--- src/rtl/nor_sweep_ctrl_pkg.sv ---
// Shared constants for the NOR gate self-test sequencer: FSM encodings and default sizing.
// Latency: none (constants only).
// Backpressure: none (constants only).
package nor_sweep_ctrl_pkg;

    // Sweep FSM encodings, kept as plain 2-bit constants so older tooling can share them
    localparam logic [1:0] S_IDLE   = 2'd0;
    localparam logic [1:0] S_SETTLE = 2'd1;
    localparam logic [1:0] S_SAMPLE = 2'd2;
    localparam logic [1:0] S_DONE   = 2'd3;

    // Default gate width and number of cycles a vector is held before sampling
    localparam int N_IN_DEF          = 3;
    localparam int SETTLE_CYCLES_DEF = 2;

endpackage

--- src/rtl/nor_sweep_ctrl_if.sv ---
// Bundle between the self-test sequencer, the gate under test and the host that starts it.
// Latency: none (wires only).
// Backpressure: none; start is a level request sampled only when the sequencer is idle.
interface nor_sweep_ctrl_if #(
    parameter int N_IN = 3
);
    logic              start;
    logic [N_IN-1:0]   dut_vec;
    logic              dut_out_3in;
    logic              dut_out_inst;
    logic              busy;
    logic              done;
    logic              pass;
    logic [N_IN:0]     err_count;
    logic              first_err_vld;
    logic [N_IN-1:0]   first_err_vec;

    // Host / gate side: requests a sweep, returns gate outputs, observes results
    modport master (
        output start,
        input  dut_vec,
        output dut_out_3in,
        output dut_out_inst,
        input  busy,
        input  done,
        input  pass,
        input  err_count,
        input  first_err_vld,
        input  first_err_vec
    );

    // Sequencer side
    modport slave (
        input  start,
        output dut_vec,
        input  dut_out_3in,
        input  dut_out_inst,
        output busy,
        output done,
        output pass,
        output err_count,
        output first_err_vld,
        output first_err_vec
    );
endinterface

--- src/rtl/nor_sweep_vec_cnt.sv ---
// Vector index and settle-window counter for the gate sweep, with clear/advance controls.
// Latency: counts update on the clock edge after the control input is asserted.
// Backpressure: none; clear wins over advance, advance wins over settle increment.
module nor_sweep_vec_cnt #(
    parameter int N_IN          = 3,
    parameter int SETTLE_CYCLES = 2
) (
    input  logic            clk,
    input  logic            rst,
    input  logic            clr,
    input  logic            adv,
    input  logic            settle_en,
    output logic [N_IN-1:0] vec,
    output logic            settle_last,
    output logic            vec_last
);
    localparam int CW = (SETTLE_CYCLES > 1) ? $clog2(SETTLE_CYCLES) : 1;

    logic [N_IN-1:0] vec_q, vec_d;
    logic [CW-1:0]   settle_cnt_q, settle_cnt_d;

    // Next-state for the vector index and the settle counter
    always_comb begin
        vec_d        = vec_q;
        settle_cnt_d = settle_cnt_q;
        if (clr) begin
            vec_d        = '0;
            settle_cnt_d = '0;
        end else if (adv) begin
            vec_d        = vec_q + 1'b1;
            settle_cnt_d = '0;
        end else if (settle_en) begin
            settle_cnt_d = settle_cnt_q + 1'b1;
        end
    end

    // Counter registers with synchronous reset
    always_ff @(posedge clk) begin
        if (rst) begin
            vec_q        <= '0;
            settle_cnt_q <= '0;
        end else begin
            vec_q        <= vec_d;
            settle_cnt_q <= settle_cnt_d;
        end
    end

    assign vec         = vec_q;
    assign settle_last = (settle_cnt_q == CW'(SETTLE_CYCLES - 1));
    assign vec_last    = &vec_q;
endmodule

--- src/rtl/nor_sweep_ctrl.sv ---
// Self-test sequencer: sweeps every input vector into the NOR block, checks both outputs, reports.
// Latency: (2**N_IN)*(SETTLE_CYCLES+1) cycles from the start accept edge to the done pulse.
// Backpressure: start is honoured only in IDLE; requests while busy or in DONE are dropped.
module nor_sweep_ctrl
    import nor_sweep_ctrl_pkg::*;
#(
    parameter int N_IN          = N_IN_DEF,
    parameter int SETTLE_CYCLES = SETTLE_CYCLES_DEF
) (
    input  logic             clk,
    input  logic             rst,
    nor_sweep_ctrl_if.slave  bus
);
    logic [1:0]      state_q, state_d;
    logic [N_IN:0]   err_count_q, err_count_d;
    logic            first_err_vld_q, first_err_vld_d;
    logic [N_IN-1:0] first_err_vec_q, first_err_vec_d;
    logic            pass_q, pass_d;

    logic            cnt_clr;
    logic            cnt_adv;
    logic            cnt_settle_en;
    logic [N_IN-1:0] vec;
    logic            settle_last;
    logic            vec_last;
    logic            golden;
    logic            mismatch;

    nor_sweep_vec_cnt #(
        .N_IN          (N_IN),
        .SETTLE_CYCLES (SETTLE_CYCLES)
    ) u_vec_cnt (
        .clk         (clk),
        .rst         (rst),
        .clr         (cnt_clr),
        .adv         (cnt_adv),
        .settle_en   (cnt_settle_en),
        .vec         (vec),
        .settle_last (settle_last),
        .vec_last    (vec_last)
    );

    // Golden compare; written so an unknown gate output falls through to a mismatch
    always_comb begin
        golden   = ~|vec;
        mismatch = 1'b1;
        if ((bus.dut_out_3in == golden) && (bus.dut_out_inst == golden)) begin
            mismatch = 1'b0;
        end
    end

    // Sweep FSM and result bookkeeping
    always_comb begin
        state_d         = state_q;
        err_count_d     = err_count_q;
        first_err_vld_d = first_err_vld_q;
        first_err_vec_d = first_err_vec_q;
        pass_d          = pass_q;
        cnt_clr         = 1'b0;
        cnt_adv         = 1'b0;
        cnt_settle_en   = 1'b0;
        case (state_q)
            S_IDLE: begin
                if (bus.start) begin
                    state_d         = S_SETTLE;
                    cnt_clr         = 1'b1;
                    err_count_d     = '0;
                    first_err_vld_d = 1'b0;
                    first_err_vec_d = '0;
                    pass_d          = 1'b0;
                end
            end
            S_SETTLE: begin
                cnt_settle_en = 1'b1;
                if (settle_last) begin
                    state_d = S_SAMPLE;
                end
            end
            S_SAMPLE: begin
                // A vector counts once even when both gate forms are wrong
                if (mismatch) begin
                    if (err_count_q != {(N_IN+1){1'b1}}) begin
                        err_count_d = err_count_q + 1'b1;
                    end
                    if (!first_err_vld_q) begin
                        first_err_vld_d = 1'b1;
                        first_err_vec_d = vec;
                    end
                end
                if (vec_last) begin
                    state_d = S_DONE;
                    pass_d  = (err_count_d == '0);
                end else begin
                    state_d = S_SETTLE;
                    cnt_adv = 1'b1;
                end
            end
            default: begin
                state_d = S_IDLE;
            end
        endcase
    end

    // State and result registers with synchronous reset
    always_ff @(posedge clk) begin
        if (rst) begin
            state_q         <= S_IDLE;
            err_count_q     <= '0;
            first_err_vld_q <= 1'b0;
            first_err_vec_q <= '0;
            pass_q          <= 1'b0;
        end else begin
            state_q         <= state_d;
            err_count_q     <= err_count_d;
            first_err_vld_q <= first_err_vld_d;
            first_err_vec_q <= first_err_vec_d;
            pass_q          <= pass_d;
        end
    end

    assign bus.dut_vec       = vec;
    assign bus.busy          = (state_q == S_SETTLE) || (state_q == S_SAMPLE);
    assign bus.done          = (state_q == S_DONE);
    assign bus.pass          = pass_q;
    assign bus.err_count     = err_count_q;
    assign bus.first_err_vld = first_err_vld_q;
    assign bus.first_err_vec = first_err_vec_q;
endmodule

--- src/flat_wrapper.sv ---
// flat-port wrapper written by rule: the top's interface ports become plain ports
module nor_sweep_ctrl_flat import nor_sweep_ctrl_pkg::*;
#(
    parameter int N_IN          = N_IN_DEF,
    parameter int SETTLE_CYCLES = SETTLE_CYCLES_DEF
)
  (clk, rst, bus_start, bus_dut_vec, bus_dut_out_3in, bus_dut_out_inst, bus_busy, bus_done, bus_pass, bus_err_count, bus_first_err_vld, bus_first_err_vec);
  nor_sweep_ctrl_if #(.N_IN(N_IN)) bus_i ();
  input  logic clk;
  input  logic rst;
  input wire logic [$bits(bus_i.start)-1:0] bus_start;
  output wire logic [$bits(bus_i.dut_vec)-1:0] bus_dut_vec;
  input wire logic [$bits(bus_i.dut_out_3in)-1:0] bus_dut_out_3in;
  input wire logic [$bits(bus_i.dut_out_inst)-1:0] bus_dut_out_inst;
  output wire logic [$bits(bus_i.busy)-1:0] bus_busy;
  output wire logic [$bits(bus_i.done)-1:0] bus_done;
  output wire logic [$bits(bus_i.pass)-1:0] bus_pass;
  output wire logic [$bits(bus_i.err_count)-1:0] bus_err_count;
  output wire logic [$bits(bus_i.first_err_vld)-1:0] bus_first_err_vld;
  output wire logic [$bits(bus_i.first_err_vec)-1:0] bus_first_err_vec;
  assign bus_i.start = bus_start;
  assign bus_dut_vec = bus_i.dut_vec;
  assign bus_i.dut_out_3in = bus_dut_out_3in;
  assign bus_i.dut_out_inst = bus_dut_out_inst;
  assign bus_busy = bus_i.busy;
  assign bus_done = bus_i.done;
  assign bus_pass = bus_i.pass;
  assign bus_err_count = bus_i.err_count;
  assign bus_first_err_vld = bus_i.first_err_vld;
  assign bus_first_err_vec = bus_i.first_err_vec;
  nor_sweep_ctrl #(.N_IN(N_IN), .SETTLE_CYCLES(SETTLE_CYCLES)) u_core (.clk(clk), .rst(rst), .bus(bus_i));
endmodule
--- config.mk ---
export PLATFORM = asap7
export DESIGN_NAME = nor_sweep_ctrl_flat
export DESIGN_NICKNAME = d
export VERILOG_FILES = /design/src/rtl/nor_sweep_ctrl_pkg.sv /design/src/rtl/nor_sweep_ctrl_if.sv /design/src/rtl/nor_sweep_vec_cnt.sv /design/src/rtl/nor_sweep_ctrl.sv /design/src/flat_wrapper.sv
export SDC_FILE = /design/constraint.sdc
export NUM_CORES = 1
export LEC_CHECK = 0
export ABC_AREA = 1
export ABC_CLOCK_PERIOD_IN_PS = 505
export BUFFER_PORTS_ARGS = -buffer_cell BUFx2_ASAP7_75t_R
export CORE_MARGIN = 0.75
export CORE_UTILIZATION = 59
export CORNER = TC
export DETAILED_ROUTE_END_ITERATION = 12
export PLACE_DENSITY = 0.84
export SKIP_CTS_REPAIR_TIMING = 1
export SYNTH_ARGS = -nofsm -noshare
export SYNTH_HDL_FRONTEND = slang
export SYNTH_SLANG_ARGS = --single-unit
--- constraint.sdc ---
# times in ps, capacitances in fF
create_clock -name clk -period 505 [get_ports clk]
set_input_delay 0 -clock clk [delete_from_list [all_inputs] [get_ports clk]]
set_output_delay 0 -clock clk [all_outputs]
set_load 1 [all_outputs]
==> impl_metrics.csv <==
group,metric,value,unit
status,status,"complete, no violations",
route,first_pass_iters,1,
sta,slew-limit-headroom,0.7624,
synth,synth_xor_area_frac,0.01138,
floorplanning,core_area,22.31,sq um
sta,fin_crit_sh,0.5157,
clock_network,numCtsBuffers,3,
route,m2_length,94,um
floorplanning,start_util,0.6320,
sta,tns,0,ps
final_layout,drive_gt1_frac,0.3706,
route,vias_per_cell,5.921,
setup_path,crit_required,538,ps
synth,synthAdderAreaFrac,0,
setup_path,cp.arrival,293,ps
route,dr_total_vias,1048,
placed_design,portBuffers,18,
synth,yosysWarningCount,1,
final_layout,syn_to_final_growth,19.23,%
route,antenna_left,0,
power_and_ir_drop,ir_drop,2.691,mV
floorplanning,die_height,6.388,um
floorplanning,die_w,6.388,um
setup_path,cp_max_fo,8,
power_and_ir_drop,p_per_area,5260,nW/um^2
sta,rsz0062_at_grt,"false",
power_and_ir_drop,power,0.08842,mW
synth,ys_types,24,
route,drt_iter0_markers,0,
synth,syn_nets,125,
sta,worstMarginPinSlew,76.02,ps
worst_hold_path,min_path_type,"input pin to register",
final_layout,layout_common_cells,"BUFx2 (24), NOR2x1 (21), INVx1 (19)",
final_layout,diodes,0,
route,wl_per_cell,1.367,um
global_route,grt_start_max_net_pins,10,
clock_network,clock-root-buffer,"BUFx2",
clock_network,clockBufferDepth,2,
placed_design,gp_congestion,0.4917,
power_and_ir_drop,leakage,15.18,nW
route,drc,0,
route,wl_m4,21,um
global_route,grt_use_total,0.07742,
synth,synth-seq-cells,15,
synth,synth_area,14.10,sq um
job,maxCapViolCount,0,
sta,finalHoldViolations,0,
final_layout,final_nets,149,
clock_network,path_clk_slew,28,ps
route,m3_length,119,um
global_route,grt_pass1_vias,969,
synth,synthSimpleGateAreaFrac,0.3382,
global_route,grt_pass1_wl,403,um
sta,skew,3.116,ps
setup_path,cp_slowest_cell,"DFFHQNx1",
sta,setup_violations,0,
floorplanning,num_rows,17,
floorplanning,num_io_pins,19,
synth,yosysSeqAreaShare,0.3102,
clock_network,cts.sinks,15,
synth,syn_area_per_cell,0.1175,sq um
setup_path,worstSetupPathType,"register to register",
setup_path,end_kind,"register",
sta,period_minus_slack,260.4,ps
setup_path,crit_top_cell,"OAI21x1",
clock_network,cts_max_level,1,
setup_path,slowest_delay,86,ps
global_route,overflow,0,
sta,slew_viol_final,0,
clock_network,clk_latency,44,ps
setup_path,critPathLaunchType,"register",
setup_path,cp_cell_sequence,"INVx6, OAI21x1, OAI21x1, NOR2x2, OAI21x1, AO21x2, NOR2x2",
route,wirelength,242,um
sta,fmax,3.840,GHz
synth,synth_comb_area_leader,"simple AND/OR/NAND/NOR gates",
clock_network,tritoncts,"done",
synth,synthCells,120,
floorplanning,die_area,40.81,sq um
placed_design,hpwl,190.4,um
final_layout,layout_commonest_cell,"BUFx2",
synth,synth_compound_area_frac,0.2420,
sequential cells by signal, indices dropped and copies added, names as in the netlist:
register,count
u_core.bus.err_count,4
u_core.bus.first_err_vec,3
u_core.bus.first_err_vld,1
u_core.bus.pass,1
u_core.state_q,2
u_core.u_vec_cnt.settle_last,1
u_core.u_vec_cnt.vec,3
report_power, final:
| part | switching (mW) | internal (mW) | leakage, nW | total [mW] |
|---|---|---|---|---|
| clock network | 0.0117 | 0.0144 | 0.512 | 0.0261 |
| logic | 0.0123 | 0.00943 | 11.4 | 0.0217 |
| registers | 0.00252 | 0.0381 | 3.32 | 0.0407 |
worst paths after layout:
kind / startpoint / end / slack [ps] / cells after the start
worst max-delay path: u_core.u_vec_cnt.vec[2] / u_core.bus.first_err_vec[0] / 245 / 7
worst min register to register: u_core.bus.first_err_vec[0] / u_core.bus.first_err_vec[0] / 69 / 2
worst min-delay path: rst / u_core.bus.first_err_vec[2] / 16 / 5
worst max register to register: u_core.u_vec_cnt.vec[2] / u_core.bus.first_err_vec[0] / 245 / 7
layout make-up:
class / count / area, sq um
Timing Repair Buffer: 21 / 1.531
Clock buffer: 4 / 0.4228
Multi-Input combinational cell: 80 / 8.340
Inverter: 23 / 1.152
Fill cell: 128 / 5.497
Sequential cell: 15 / 4.374
Tap cell: 34 / 0.9914
worst max-delay path, delay by kind of cell, from the launching register on:
family	cells	cell delay (ps)
simple gates	2	27
buf+inv	1	20
flops	1	86
compound gates	4	115
logic make-up (layout without fill, tap and decap cells):
kind of cell,Yosys count,after routing
DFF,15,15
and+or+nand+nor,48,48
buffers and inverters,25,48
AOI/OAI and AO/OA,31,31
xor gates and xnor gates,1,1
stage by stage:
step / cells / area, sq um / hold WS (ps) / setup WS [ps] / util
3_3_place_gp: 170 / 16.17 / 22.90 / 245.0 / 0.7248
3_5_place_dp: 170 / 16.17 / 23.38 / 245.3 / 0.7248
6_report: 177 / 16.81 / 15.88 / 244.6 / 0.7536
4_1_cts: 174 / 16.59 / -28.84 / 246.4 / 0.7438
5_1_grt: 177 / 16.81 / 14.06 / 234.2 / 0.7536
2_1_floorplan: 120 / 14.10 / -5.291 / 258.2 / -
layer usage:
metal,part of all wire,vias to the layer above,track usage
M5,0.029,0,0.02662
M6,0,0,0
M3,0.49,50,0.1600
M4,0.087,13,0.03189
M2,0.39,559,0.1588
M1,-,426,-
M7,0,-,0
synth_stat cells, drive strengths merged:
cell    count  area share
OA211       3       0.025
AOI21       4       0.033
OR2         1      0.0062
OA21        5       0.036
NAND2      10       0.070
AND2        5       0.031
BUF         2       0.017
AND3        3       0.019
DFFHQN     15        0.31
AO21        6       0.040
AO32        2       0.017
NOR2       25        0.17
INV        23       0.082
XOR2        1       0.011
OR3         1      0.0062
NAND3       3       0.034
OAI21      11       0.091
(Power assumes the default switching activity.)
